[src/rtl/fetch_prefetch_queue.sv]
// Instruction prefetch front end: sequential fetch, one outstanding request,
// small FIFO toward decode, flush-and-refetch on branch/jump redirect.
module fetch_prefetch_queue #(
    parameter int unsigned       DEPTH    = 4,
    parameter int unsigned       ADDR_W   = 8,
    parameter int unsigned       INSTR_W  = 16,
    parameter logic [ADDR_W-1:0] RESET_PC = '0
) (
    input  logic                       clk,
    input  logic                       reset,
    output logic                       imem_req,
    output logic [ADDR_W-1:0]          imem_addr,
    input  logic                       imem_rvalid,
    input  logic [INSTR_W-1:0]         imem_rdata,
    input  logic                       stall,
    input  logic                       redirect,
    input  logic [ADDR_W-1:0]          redirect_pc,
    output logic [INSTR_W-1:0]         instruction,
    output logic [ADDR_W-1:0]          PC_out,
    output logic                       valid,
    output logic [$clog2(DEPTH):0]     occupancy
);

    localparam int unsigned PW = $clog2(DEPTH);
    localparam int unsigned CW = PW + 1;

    typedef enum logic [1:0] {
        S_IDLE,
        S_WAIT,
        S_DROP
    } state_t;

    state_t            state_q, state_d;
    logic [ADDR_W-1:0] fetch_pc_q, fetch_pc_d;
    logic [ADDR_W-1:0] req_pc_q, req_pc_d;
    logic [PW-1:0]     rd_ptr_q, rd_ptr_d;
    logic [PW-1:0]     wr_ptr_q, wr_ptr_d;
    logic [CW-1:0]     count_q, count_d;

    logic [INSTR_W-1:0] instr_mem_q [DEPTH];
    logic [ADDR_W-1:0]  pc_mem_q    [DEPTH];

    logic push;
    logic pop;

    assign imem_req  = (state_q == S_IDLE) && (count_q < CW'(DEPTH))
                       && !redirect && !reset;
    assign imem_addr = fetch_pc_q;
    assign valid     = (count_q != '0) && !reset;
    assign push      = (state_q == S_WAIT) && imem_rvalid && !redirect;
    assign pop       = valid && !stall && !redirect;

    assign instruction = valid ? instr_mem_q[rd_ptr_q] : '0;
    assign PC_out      = valid ? pc_mem_q[rd_ptr_q] : '0;
    assign occupancy   = reset ? '0 : count_q;

    always_comb begin
        state_d    = state_q;
        fetch_pc_d = fetch_pc_q;
        req_pc_d   = req_pc_q;
        rd_ptr_d   = rd_ptr_q;
        wr_ptr_d   = wr_ptr_q;
        count_d    = count_q;

        unique case (state_q)
            S_IDLE: if (imem_req) state_d = S_WAIT;
            S_WAIT: begin
                if (redirect) state_d = imem_rvalid ? S_IDLE : S_DROP;
                else if (imem_rvalid) state_d = S_IDLE;
            end
            S_DROP: if (imem_rvalid) state_d = S_IDLE;
            default: state_d = S_IDLE;
        endcase

        if (imem_req) begin
            req_pc_d   = fetch_pc_q;
            fetch_pc_d = fetch_pc_q + 1'b1;
        end

        if (push) wr_ptr_d = wr_ptr_q + 1'b1;
        if (pop)  rd_ptr_d = rd_ptr_q + 1'b1;
        unique case ({push, pop})
            2'b10:   count_d = count_q + 1'b1;
            2'b01:   count_d = count_q - 1'b1;
            default: count_d = count_q;
        endcase

        // Redirect wins over everything: drop the queue, restart at target.
        if (redirect) begin
            fetch_pc_d = redirect_pc;
            rd_ptr_d   = '0;
            wr_ptr_d   = '0;
            count_d    = '0;
        end
    end

    always_ff @(posedge clk) begin
        if (reset) begin
            state_q    <= S_IDLE;
            fetch_pc_q <= RESET_PC;
            req_pc_q   <= RESET_PC;
            rd_ptr_q   <= '0;
            wr_ptr_q   <= '0;
            count_q    <= '0;
        end else begin
            state_q    <= state_d;
            fetch_pc_q <= fetch_pc_d;
            req_pc_q   <= req_pc_d;
            rd_ptr_q   <= rd_ptr_d;
            wr_ptr_q   <= wr_ptr_d;
            count_q    <= count_d;
        end
    end

    always_ff @(posedge clk) begin
        if (push && !reset) begin
            instr_mem_q[wr_ptr_q] <= imem_rdata;
            pc_mem_q[wr_ptr_q]    <= req_pc_q;
        end
    end

endmodule

[config.mk]
export PLATFORM = ihp-sg13g2
export DESIGN_NAME = fetch_prefetch_queue
export DESIGN_NICKNAME = d
export VERILOG_FILES = /design/src/rtl/fetch_prefetch_queue.sv
export SDC_FILE = /design/constraint.sdc
export NUM_CORES = 1
export LEC_CHECK = 0
export CAP_MARGIN = 30
export CELL_PAD_IN_SITES_DETAIL_PLACEMENT = 0
export CELL_PAD_IN_SITES_GLOBAL_PLACEMENT = 1
export CORE_MARGIN = 24
export CORE_UTILIZATION = 35
export CTS_BUF_LIST = sg13g2_buf_2
export DETAILED_ROUTE_END_ITERATION = 6
export DONT_BUFFER_PORTS = 1
export HOLD_SLACK_MARGIN = 0.05
export PLACE_DENSITY = 0.55
export SLEW_MARGIN = 30
export SYNTH_ARGS = -nofsm -noshare
export SYNTH_HDL_FRONTEND = slang
export SYNTH_SLANG_ARGS = --single-unit
export TNS_END_PERCENT = 5
[constraint.sdc]
create_clock -name clk -period 2.7 [get_ports clk]
set_input_delay 0.54 -clock clk [delete_from_list [all_inputs] [get_ports clk]]
set_output_delay 0.54 -clock clk [all_outputs]
set_load 0.05 [all_outputs]
==> results of run 1 <==
==> registers in the layout (all words and copies together) (netlist names), named ones only <==
name	count
state_q	2
rd_ptr_q	2
req_pc_q	8
pc_mem_q	32
count_q	3
instr_mem_q	64
wr_ptr_q	2
imem_addr	8
==> layout make-up <==
cell class	instances	area, um^2
Clock inverter	5	27.2
Sequential cell	123	6030
Fill cell	1813	17800
Multi-Input combinational cell	251	4010
Timing Repair Buffer	38	325
Tie cell	123	893
Inverter	9	74.4
Clock buffer	49	445
==> layout by cell type (no fill, tap or decap) <==
cell type	n
a21o_1	2
a21oi_1	11
a221oi_1	1
and2_1	25
and3_1	2
buf_1	26
buf_2	56
buf_4	5
dfrbpq_1	123
inv_1	12
inv_8	2
mux2_1	102
mux4_1	24
nand2_1	8
nand2_2	2
nand2b_1	1
nand3_1	7
nand3b_1	2
nor2_1	14
nor2b_1	9
nor3_1	8
nor4_1	4
nor4_2	3
o21ai_1	8
or2_1	4
or3_1	2
tiehi	123
xnor2_1	11
xor2_1	1
==> stage by stage <==
| step | instance area [um^2] | utilization [%] | total power [W] | hold WS [ns] | setup slack, ns |
|---|---|---|---|---|---|
| floorplan | 11600 | - | 0.00282 | 0.283 | 0.484 |
| global placement | 11300 | 38.2 | 0.00286 | 0.304 | 0.642 |
| detailed placement | 11300 | 38.2 | 0.00286 | 0.310 | 0.509 |
| CTS | 11800 | 39.8 | 0.00368 | 0.137 | 0.271 |
| global route | 11800 | 39.8 | 0.00380 | 0.0823 | 0.162 |
| finish | 11800 | 39.8 | 0.00366 | 0.166 | 0.366 |
==> cell families after synthesis <==
logic type      count (synthesis)  share of synthesized area (%)
buf+inv                        40                           5.92
simple gates                   91                           8.02
compound gates                 22                           1.99
other cells                     1                         0.0680
flops                         123                           56.5
mux                           126                           25.9
xor+xnor                       12                           1.63
==> power by group through the flow <==
stage | Combinational (W) | Clock (W) | Sequential (W)
6_report | 0.000194 | 0.000837 | 0.00263
5_1_grt | 0.000214 | 0.000956 | 0.00263
4_1_cts | 0.000195 | 0.000859 | 0.00263
3_5_place_dp | 0.000192 | 0 | 0.00267
3_3_place_gp | 0.000189 | 0 | 0.00267
2_1_floorplan | 0.000174 | 0 | 0.00265
==> layer usage <==
metal	wire (um)	global-route usage, %	vias to the layer above	share of wire [%]
Metal5	0	0	-	0
Metal4	141	0	0	0.75
Metal3	8830	9.37	12	47
Metal2	9890	12.4	1516	52
Metal1	-	-	1833	-
==> path summary, 6_finish.rpt <==
path                             from                     endpoint  slack (ns)  cells after the start
min reg2reg  pc_mem_q[3][2]$_DFFE_PP_     pc_mem_q[3][2]$_DFFE_PP_        0.32                      1
max                         flip-flop              instruction[15]        0.37                      3
max reg2reg   state_q[0]$_SDFFE_PP0P_  instr_mem_q[1][4]$_DFFE_PP_        0.85                      4
min                             reset    imem_addr[7]$_SDFFE_PP0P_        0.17                      1
==> metrics.md, run 1 <==
| Metric | Value |
|---|---|
| Via count | approximately 3400 |
| Post-synth cell types | 31 |
| Post-CTS sizing | 0 |
| Final Hold Vio Count | 0 |
| Switching portion of total power | ~17% |
| GRT Residual Overflow | 0 |
| Crit. End Element | primary output |
| Clock Power Share | roughly 23% |
| Tap Count | 0 |
| Skew final | around 0.016 ns |
| Status | finished with violations |
| CP top delay family | buffers and inverters |
| Post-route ant nets | 0 |
| Vias per inst | 5.62 |
| CP Launch Type | flip-flop |
| Count leader, synth | dfrbpq_1 |
| H-tree depth | 5 |
| Longest Clk Path Bufs | 3 |
| WP data required | between 2 and 2.5 ns |
| Lkg Pwr | between 1000 and 1500 nW |
| Rel. slew slack | approximately two thirds |
| P_int | ~0.003 W |
| CORE AREA | between 20000 and 30000 um^2 |
| Failing checks | fanout limit |
| Initial drt markers | about 140 |
| Tmin final | 2.33 ns |
| Peak supply drop | roughly 2200 uV |
| Vias in the first global route | between 3000 and 4000 |
| Max-cap viol count | 0 |
| CTS root buf | buf_2 |
| Final GP Congestion | between 0.4 and 0.5 |
| DRC Markers | 0 |
| I/O pin cnt | 66 |
| Top cell type by total area after synthesis | dfrbpq_1 |
| CTS Buf Count | 49 |
| Max Clk Rate | between 400 and 500 MHz |
| Synth Warn # | 1 |
| TritonRoute pass-1 iters | 4 |
| Die height | ~220 um |
| CTS sink cnt | approximately 120 |
| Seq/Total Area, Yosys | 56.5% |
| Dpl hpwl | between 10000 and 15000 um |
| Post-Syn Instances | roughly 420 |
| # setup viols final | 0 |
| Total track usage | roughly 5.4% |
| Sequential Power Share | 71.8% |
| Combinational power share | between 5 and 6% |
| Reg clk slew, reported paths | about 0.06 ns |
| Std-Cell Rows | 45 |
| Non-filler instance count after layout | 598 |
| Share of the synthesized area in the top cell type | 56.5% |
| TritonCTS clock tree | built |
| Skew-Pair Late Insertion Delay | roughly 0.43 ns |
| Top cells by count, synth | 123 x dfrbpq_1, 102 x mux2_1, 25 x and2_1 |
| Post-Syn Area | approximately 11000 um^2 |
| PD cells | 310 nW/um^2 |
| Die footprint | roughly 50000 um^2 |
| CTS Hold Bufs | 0 |
| Area grow syn2layout | 10.5% |
| Number of antenna diodes | 0 |
| Global-route wire length before repair | ~29000 um |
| Synthesized flop and latch total | roughly 120 |
| Final-stage net count | between 600 and 700 |
| Hold crit path type | in -> reg |
| Syn avg cell area | 25.7 um^2 |
| Final period util | ~86% |
| Max-fanout violation count | 1 |
| Overall die width | roughly 220 um |
| Start-to-end type of the worst setup path | reg -> out |
| Top_reg_cell synth | dfrbpq_1 |
| Worst path cell trace | buf_1 > mux4_1 > and2_1 |
| RSZ-0062 raised after global routing | false |
| Final slew viol count | 0 |
| Post-CTS setup buffer count | 0 |
| Initial Utilization | a little over a third |
| Post-Place Cells | roughly 540 |
| Worst Path Buf+Inv | 1 |
| Routed WL | about 19000 um |
| TNS Setup | 0 ns |
| Critical path peak fanout | 8 |
| Ranking of synthesized cells by area | dfrbpq_1 56%, mux2_1 17%, mux4_1 8.6%, and2_1 2.1%, buf_8 1.8% |
| Initial antenna violation count | 0 |
| CP max stage cell | buf_1 |
| Critical path arrival | 1.79 ns |
| Slew @ Worst Pin | about 0.84 ns |
| Largest net degree at the start of global routing | 17 |
| Sw power | 0.000608 W |
| Routed wire length per instance | between 30 and 40 um |
| Worst stage delay on the critical path | between 0.4 and 0.5 ns |
| Port bufs | 0 |
| Share of layout cells above drive strength 1 | 11.4% |
Power figures use the tool's default switching activity.
==> inputs of run 2 (changes only) <==
--- a/config.mk
+++ b/config.mk
@@ -6,15 +6,15 @@
 export NUM_CORES = 1
 export LEC_CHECK = 0
 export CAP_MARGIN = 30
-export CELL_PAD_IN_SITES_DETAIL_PLACEMENT = 0
-export CELL_PAD_IN_SITES_GLOBAL_PLACEMENT = 1
+export CELL_PAD_IN_SITES_DETAIL_PLACEMENT = 1
+export CELL_PAD_IN_SITES_GLOBAL_PLACEMENT = 2
 export CORE_MARGIN = 24
 export CORE_UTILIZATION = 35
 export CTS_BUF_LIST = sg13g2_buf_2
 export DETAILED_ROUTE_END_ITERATION = 6
 export DONT_BUFFER_PORTS = 1
 export HOLD_SLACK_MARGIN = 0.05
-export PLACE_DENSITY = 0.55
+export PLACE_DENSITY = 0.62
 export SLEW_MARGIN = 30
 export SYNTH_ARGS = -nofsm -noshare
 export SYNTH_HDL_FRONTEND = slang
==> run 2 against run 1 <==
Compared with the run above: register-to-register slack better by 0.17 ns; sequential share of layout area down 0.53 points; largest power group unchanged; total power about the same; the run still ends with fanout limit unresolved; critical path type unchanged; clock-buffer cell count unchanged.
==> metrics.md, run 2 (synthesized netlist as in run 1, its figures left out) <==
| Metric | Value |
|---|---|
| CTS sink cnt | about 120 |
| CTS Hold Bufs | 0 |
| RR Endpoint | instr_mem_q[3][4]$_DFFE_PP_ |
| Final slew viol count | 0 |
| I/O pin cnt | 66 |
| Initial antenna violation count | 0 |
| DRC Markers | 0 |
| CORE AREA | 29600 um^2 |
| CP Capture Point | PC_out[1] |
| Std-Cell Rows | between 40 and 50 |
| Hold crit path type | in -> reg |
| Overall die width | between 200 and 250 um |
| Port bufs | 0 |
| Routed WL | about 19000 um |
| R2R depth | 4 |
| Skew-Pair Late Insertion Delay | about 0.44 ns |
| DR WL Metal3 | slightly above 9000 um |
| Largest net degree at the start of global routing | 17 |
| Max FFs per register | 64 |
| Initial drt markers | around 110 |
| R2r startpoint | state_q[1]$_SDFFE_PP0P_ |
| Max-fanout violation count | 1 |
| TritonCTS clock tree | built |
| CTS root buf | buf_2 |
| GRT Residual Overflow | 0 |
| Status | finished with violations |
| TNS Setup | 0 ns |
| Routed wl Metal4 | 76 um |
| WP data required | approximately 2.2 ns |
| Max Clk Rate | between 400 and 500 MHz |
| Tap Count | 0 |
| Max-cap viol count | 0 |
| Die height | between 200 and 250 um |
| Start-to-end type of the worst setup path | reg -> out |
| CTS Buf Count | 49 |
| Total track usage | about 5.4% |
| Rel. slew slack | about three quarters |
| Die footprint | about 50000 um^2 |
| Post-route ant nets | 0 |
| Share of layout cells above drive strength 1 | around an eighth |
| Post-CTS setup buffer count | 0 |
| Most frequent cells in the layout | 123 x dfrbpq_1, 123 x tiehi, 102 x mux2_1 |
| Top reg by flops | instr_mem_q |
| # setup viols final | 0 |
| PD cells | approximately 300 nW/um^2 |
| Vias in the first global route | 3966 |
| Post-CTS sizing | 0 |
| Slew @ Worst Pin | roughly 0.66 ns |
| Tmin final | about 2.2 ns |
| H-tree depth | 5 |
| Critical path peak fanout | 8 |
| Via count | between 3000 and 4000 |
| Final Hold Vio Count | 0 |
| Final-stage net count | about 620 |
| Skew final | around 0.018 ns |
| Power Total | roughly 0.0037 W |
| Initial Utilization | a little over a third |
| Failing checks | fanout limit |
| Vias per inst | 5.67 |
| Number of antenna diodes | 0 |
| Longest Clk Path Bufs | 3 |
| Crit. End Element | primary output |
| Reg clk slew, reported paths | about 0.06 ns |
| Area grow syn2layout | 11.7% |
| Dpl hpwl | ~14000 um |
| Routed wire length per instance | around 32 um |
| TritonRoute pass-1 iters | 4 |
| Critical path arrival | 1.62 ns |
| Largest registers | instr_mem_q: 64 flops, pc_mem_q: 32 flops |
| CP Launch Type | flip-flop |
| Flop-to-flop setup slack | between 1 and 1.5 ns |
| Lkg Pwr | roughly 1100 nW |
| Global-route wire length before repair | ~29000 um |
| Metal2 WL | between 9000 and 10000 um |
| Final period util | 79.8% |
| Final GP Congestion | between 0.4 and 0.5 |
| Critical path origin | count_q[2]$_SDFFE_PP0P_ |
| Peak supply drop | approximately 2600 uV |
| RSZ-0062 raised after global routing | false |
## run 2: cell count changes in the layout (fill, tap and decap cells not counted)
cell,delta
buf_4,-5
buf_8,+10
buf_1,-3
buf_2,-2
## run 2: report_power, final
group	total [W]	internal [W]	switching [W]
clock	0.000839	0.000361	0.000477
sequential	0.00263	0.00258	0.0000534
combinational	0.000190	0.000114	0.0000762
## run 2: how the worst min path moves through the flow
stage                                        start                  endpoint  slack (ns)  depth (start not counted)
final                                  imem_rvalid   state_q[1]$_SDFFE_PP0P_        0.16                          1
after global placement     state_q[1]$_SDFFE_PP0P_   state_q[0]$_SDFFE_PP0P_        0.30                          1
after detailed placement  pc_mem_q[0][3]$_DFFE_PP_  pc_mem_q[0][3]$_DFFE_PP_        0.31                          1
after global routing                   imem_rvalid   state_q[1]$_SDFFE_PP0P_        0.06                          1
after floorplan            state_q[1]$_SDFFE_PP0P_   state_q[0]$_SDFFE_PP0P_        0.28                          1
after CTS                              imem_rvalid   state_q[1]$_SDFFE_PP0P_        0.13                          1
## run 2: stage by stage
step                cell area [um^2]  instances  hold slack (ns)  utilization [%]  setup slack (ns)
floorplan                      11600        537            0.283                -             0.484
global placement               11400        544            0.299             38.6             0.738
detailed placement             11400        544            0.309             38.6             0.697
CTS                            11900        598            0.128             40.2             0.445
global route                   11900        598           0.0639             40.2             0.307
finish                         11900        598            0.162             40.2             0.544
## run 2: area by class of cell
cell class,instances,area (um^2)
clock inverters,5,27.2
flip-flops and latches,123,6030
multi-input cells,251,4010
repair buffers,38,448
tie cells,123,893
clock buffers,49,445
fillers,1945,17700
inverters,9,74.4
## run 2: critical path, stage by stage (launching register included)
cell	delay (ns)
dfrbpq_1	0.26
nor2b_1	0.15
or3_1	0.27
buf_2	0.26
and2_1	0.15
buf_8	0.10
## run 2: layer usage
metal | share of wire (%) | global-route usage (%)
Metal2 | 52 | 12.5
Metal3 | 48 | 9.43
Metal4 | 0.40 | 0.0359
Metal5 | 0 | 0
==> inputs of run 3 (changes only) <==
--- a/config.mk
+++ b/config.mk
@@ -5,6 +5,7 @@
 export SDC_FILE = /design/constraint.sdc
 export NUM_CORES = 1
 export LEC_CHECK = 0
+export ABC_AREA = 1
 export CAP_MARGIN = 30
 export CELL_PAD_IN_SITES_DETAIL_PLACEMENT = 1
 export CELL_PAD_IN_SITES_GLOBAL_PLACEMENT = 2
@@ -14,7 +15,7 @@
 export DETAILED_ROUTE_END_ITERATION = 6
 export DONT_BUFFER_PORTS = 1
 export HOLD_SLACK_MARGIN = 0.05
-export PLACE_DENSITY = 0.62
+export PLACE_DENSITY = 0.68
 export SLEW_MARGIN = 30
 export SYNTH_ARGS = -nofsm -noshare
 export SYNTH_HDL_FRONTEND = slang
==> constraint.sdc (replaced) <==
create_clock -name clk -period 2.2 [get_ports clk]
set_input_delay 0.44 -clock clk [delete_from_list [all_inputs] [get_ports clk]]
set_output_delay 0.44 -clock clk [all_outputs]
set_load 0.05 [all_outputs]
==> run 3 against run 2 <==
Compared with the run above: the flow still finishes with violations (fanout limit); sequential share of layout area down 2.8 points; largest cell class unchanged; critical path type unchanged; die area up 3.3%; combinational power up 39%; via count up 47%; synthesized area up 4.2%; first-iteration DRC count up 19%.
==> metrics.md, run 3 <==
| Metric | Value |
|---|---|
| Post-Syn Area | 11100 um^2 |
| Reg clk slew, reported paths | roughly 0.05 ns |
| R2r startpoint | state_q[1]$_SDFFE_PP0P_ |
| Overall die width | between 200 and 250 um |
| I/O pin cnt | 66 |
| Worst hold margin | around 0.15 ns |
| Multi-input gate area | between 3000 and 4000 um^2 |
| Max-fanout violation count | 1 |
| Routed wl Metal4 | between 100 and 150 um |
| CP max stage cell | buf_1 |
| Largest net degree at the start of global routing | 17 |
| Final Hold Vio Count | 0 |
| Share of layout cells above drive strength 1 | a little over a tenth |
| Critical path peak fanout | 8 |
| Vias per inst | between 5 and 6 |
| Post-synth cell types | 30 |
| PD cells | 360 nW/um^2 |
| Hold wc startpoint | reset |
| Peak supply drop | 3270 uV |
| DR WL Metal3 | about 9800 um |
| Post-Place Cells | 858 |
| Std-Cell Rows | between 40 and 50 |
| Routed wire length per instance | about 24 um |
| Skew-Pair Late Insertion Delay | between 0.4 and 0.5 ns |
| Top reg by flops | instr_mem_q |
| Share of the synthesized area in the top cell type | between 50% and 60% |
| Longest Clk Path Bufs | 3 |
| GRT Residual Overflow | 0 |
| Top cells by count, synth | 136 x o21ai_1, 123 x dfrbpq_1, 116 x nand2_1 |
| Worst Path Buf+Inv | 4 |
| DRC Markers | 0 |
| R2R depth | 7 |
| Max Clk Rate | 508 MHz |
| Most frequent cells in the layout | 136 x o21ai_1, 123 x tiehi, 122 x dfrbpq_1 |
| WP data required | ~1.8 ns |
| TNS Setup | 0 ns |
| Final period util | approximately 90% |
| TritonRoute pass-1 iters | 4 |
| Top cell type by total area after synthesis | dfrbpq_1 |
| Initial antenna violation count | 0 |
| Failing checks | fanout limit |
| Port bufs | 0 |
| CTS root buf | buf_2 |
| Filler cells | between 2000 and 2500 |
| Non-filler instance count after layout | 915 |
| Routed WL | about 22000 um |
| Status | finished with violations |
| Hold Path Depth | 3 |
| Initial drt markers | about 130 |
| Ranking of synthesized cells by area | dfrbpq_1 54%, o21ai_1 11%, nand2_1 7.6%, a21oi_1 4.9%, nand2b_1 4.1% |
| Lkg Pwr | ~1100 nW |
| Post-route ant nets | 0 |
| CORE AREA | approximately 31000 um^2 |
| Worst Hold End | state_q[0]$_SDFFE_PP0P_ |
| Final slew viol count | 0 |
| Count leader, synth | o21ai_1 |
| Final GP Congestion | roughly 0.50 |
| CP Launch Type | flip-flop |
| CP top delay family | buffers and inverters |
| Worst stage delay on the critical path | roughly 0.22 ns |
| Sequential Area | approximately 6000 um^2 |
| # setup viols final | 0 |
| Skew final | between 0.015 and 0.02 ns |
| Seq/Total Area, Yosys | a little over half |
| Top_reg_cell synth | dfrbpq_1 |
| Global-route wire length before repair | roughly 36000 um |
| Post-Syn Instances | roughly 690 |
| Number of antenna diodes | 0 |
| Max FFs per register | 64 |
| Syn avg cell area | approximately 16 um^2 |
| CP most frequent cell | buf_1 |
| Tmin final | around 2 ns |
| Die height | approximately 230 um |
| RSZ-0062 raised after global routing | true |
| WP depth | 6 |
| Most common cell after layout, fill and taps aside | o21ai_1 |
| Worst path cell trace | inv_1 > buf_1 > buf_1 > nand3_1 > a21oi_1 > buf_4 |
| Flop-to-flop setup slack | around 0.65 ns |
| Vias in the first global route | 5503 |
| Start-to-end type of the worst setup path | reg -> out |
| Rel. slew slack | 87.0% |
| Final-stage net count | roughly 940 |
| Synthesized flop and latch total | around 120 |
| RR Endpoint | instr_mem_q[0][13]$_DFFE_PP_ |
| CTS sink cnt | 123 |
| Via count | 4984 |
| H-tree depth | 5 |
| Die footprint | between 50000 and 60000 um^2 |
| Max-cap viol count | 0 |
| Synth Warn # | 1 |
| Total track usage | 6.01% |
| Crit. End Element | primary output |
| Largest registers | instr_mem_q: 64 flops, pc_mem_q: 32 flops |
| Area grow syn2layout | 13.7% |
| Hold crit path type | in -> reg |
| Tap Count | 0 |
| Dpl hpwl | 16900 um |
| Initial Utilization | between 30% and 40% |
| Critical path arrival | approximately 1.5 ns |
| TritonCTS clock tree | built |
| Metal2 WL | approximately 12000 um |
| Slew @ Worst Pin | around 0.33 ns |
| CTS Buf Count | just under 50 |
==> run 3: cell count changes in the layout (fill, tap and decap cells not counted), sizes merged, moves of 6 or more <==
| cell | delta |
|---|---|
| a21oi | +50 |
| and2 | -24 |
| buf | +53 |
| inv | +66 |
| mux2 | -102 |
| mux4 | -24 |
| nand2 | +111 |
| nand2b | +49 |
| nand3 | +33 |
| nor2b | -7 |
| nor4 | -6 |
| o21ai | +128 |
| xnor2 | -9 |
==> run 3: per-stage QoR <==
step	instance area [um^2]	power [W]	util [%]	setup slack, ns
6_report	12600	0.00454	40.8	0.230
5_1_grt	12600	0.00475	40.8	-0.00460
3_3_place_gp	12100	0.00355	39.1	0.402
3_5_place_dp	12100	0.00356	39.1	0.385
2_1_floorplan	12000	0.00351	-	0.363
4_1_cts	12600	0.00458	40.7	0.0929
==> run 3: cell families (layout without fill, tap and decap cells) <==
group	Yosys count	count (layout)	share of synthesized area, %
AND/OR/NAND/NOR	240	240	17.8
buffers and inverters	122	223	10.8
flip-flops	123	123	54.2
AO/OA/AOI/OAI	203	203	16.8
other	1	123	0.0653
XOR/XNOR	3	3	0.392
==> run 3: worst max-delay path by stage <==
stage	slack, ns	end	from
finish	0.23	instruction[9]	flip-flop
global route	-0.005	PC_out[0]	count_q[2]$_SDFFE_PP0P_
CTS	0.09	instruction[13]	flip-flop
detailed placement	0.39	instruction[13]	reset
global placement	0.40	instruction[14]	reset
floorplan	0.36	PC_out[0]	reset
==> run 3: cell type report <==
cell class	count	share of cell area, %
Sequential cell	123	47.7
Timing Repair Buffer	94	7.34
Multi-Input combinational cell	446	30.8
Inverter	75	3.39
Clock buffer	49	3.52
Tie cell	123	7.06
Clock inverter	5	0.215
==> run 3: worst reg2reg max path: stages, from the launching register on <==
cell and delay (ns):
dfrbpq_1 0.17, inv_1 0.07, nand3_1 0.27, nor2_2 0.19, nand3_1 0.26, buf_2 0.21, buf_1 0.15, o21ai_1 0.11
==> run 3: timing repair <==
item                                   in CTS  in global routing
gates resized for setup                     0                  4
setup endpoints to repair                   0                 20
endpoints found under the hold margin       5                  5
hold buffers                                2                  1
setup buffers                               0                  0
==> run 3: power by group <==
group          switching (W)  internal [W]
logic               0.000161      0.000103
clock network       0.000580      0.000443
registers          0.0000629       0.00319
==> run 3: routing by layer <==
| metal | up-vias | GRT usage (%) | share of wire (%) |
|---|---|---|---|
| Metal5 | - | 0 | 0 |
| Metal3 | 30 | 9.71 | 44 |
| Metal4 | 0 | 0 | 0.49 |
| Metal1 | 2670 | - | - |
| Metal2 | 2284 | 14.8 | 56 |
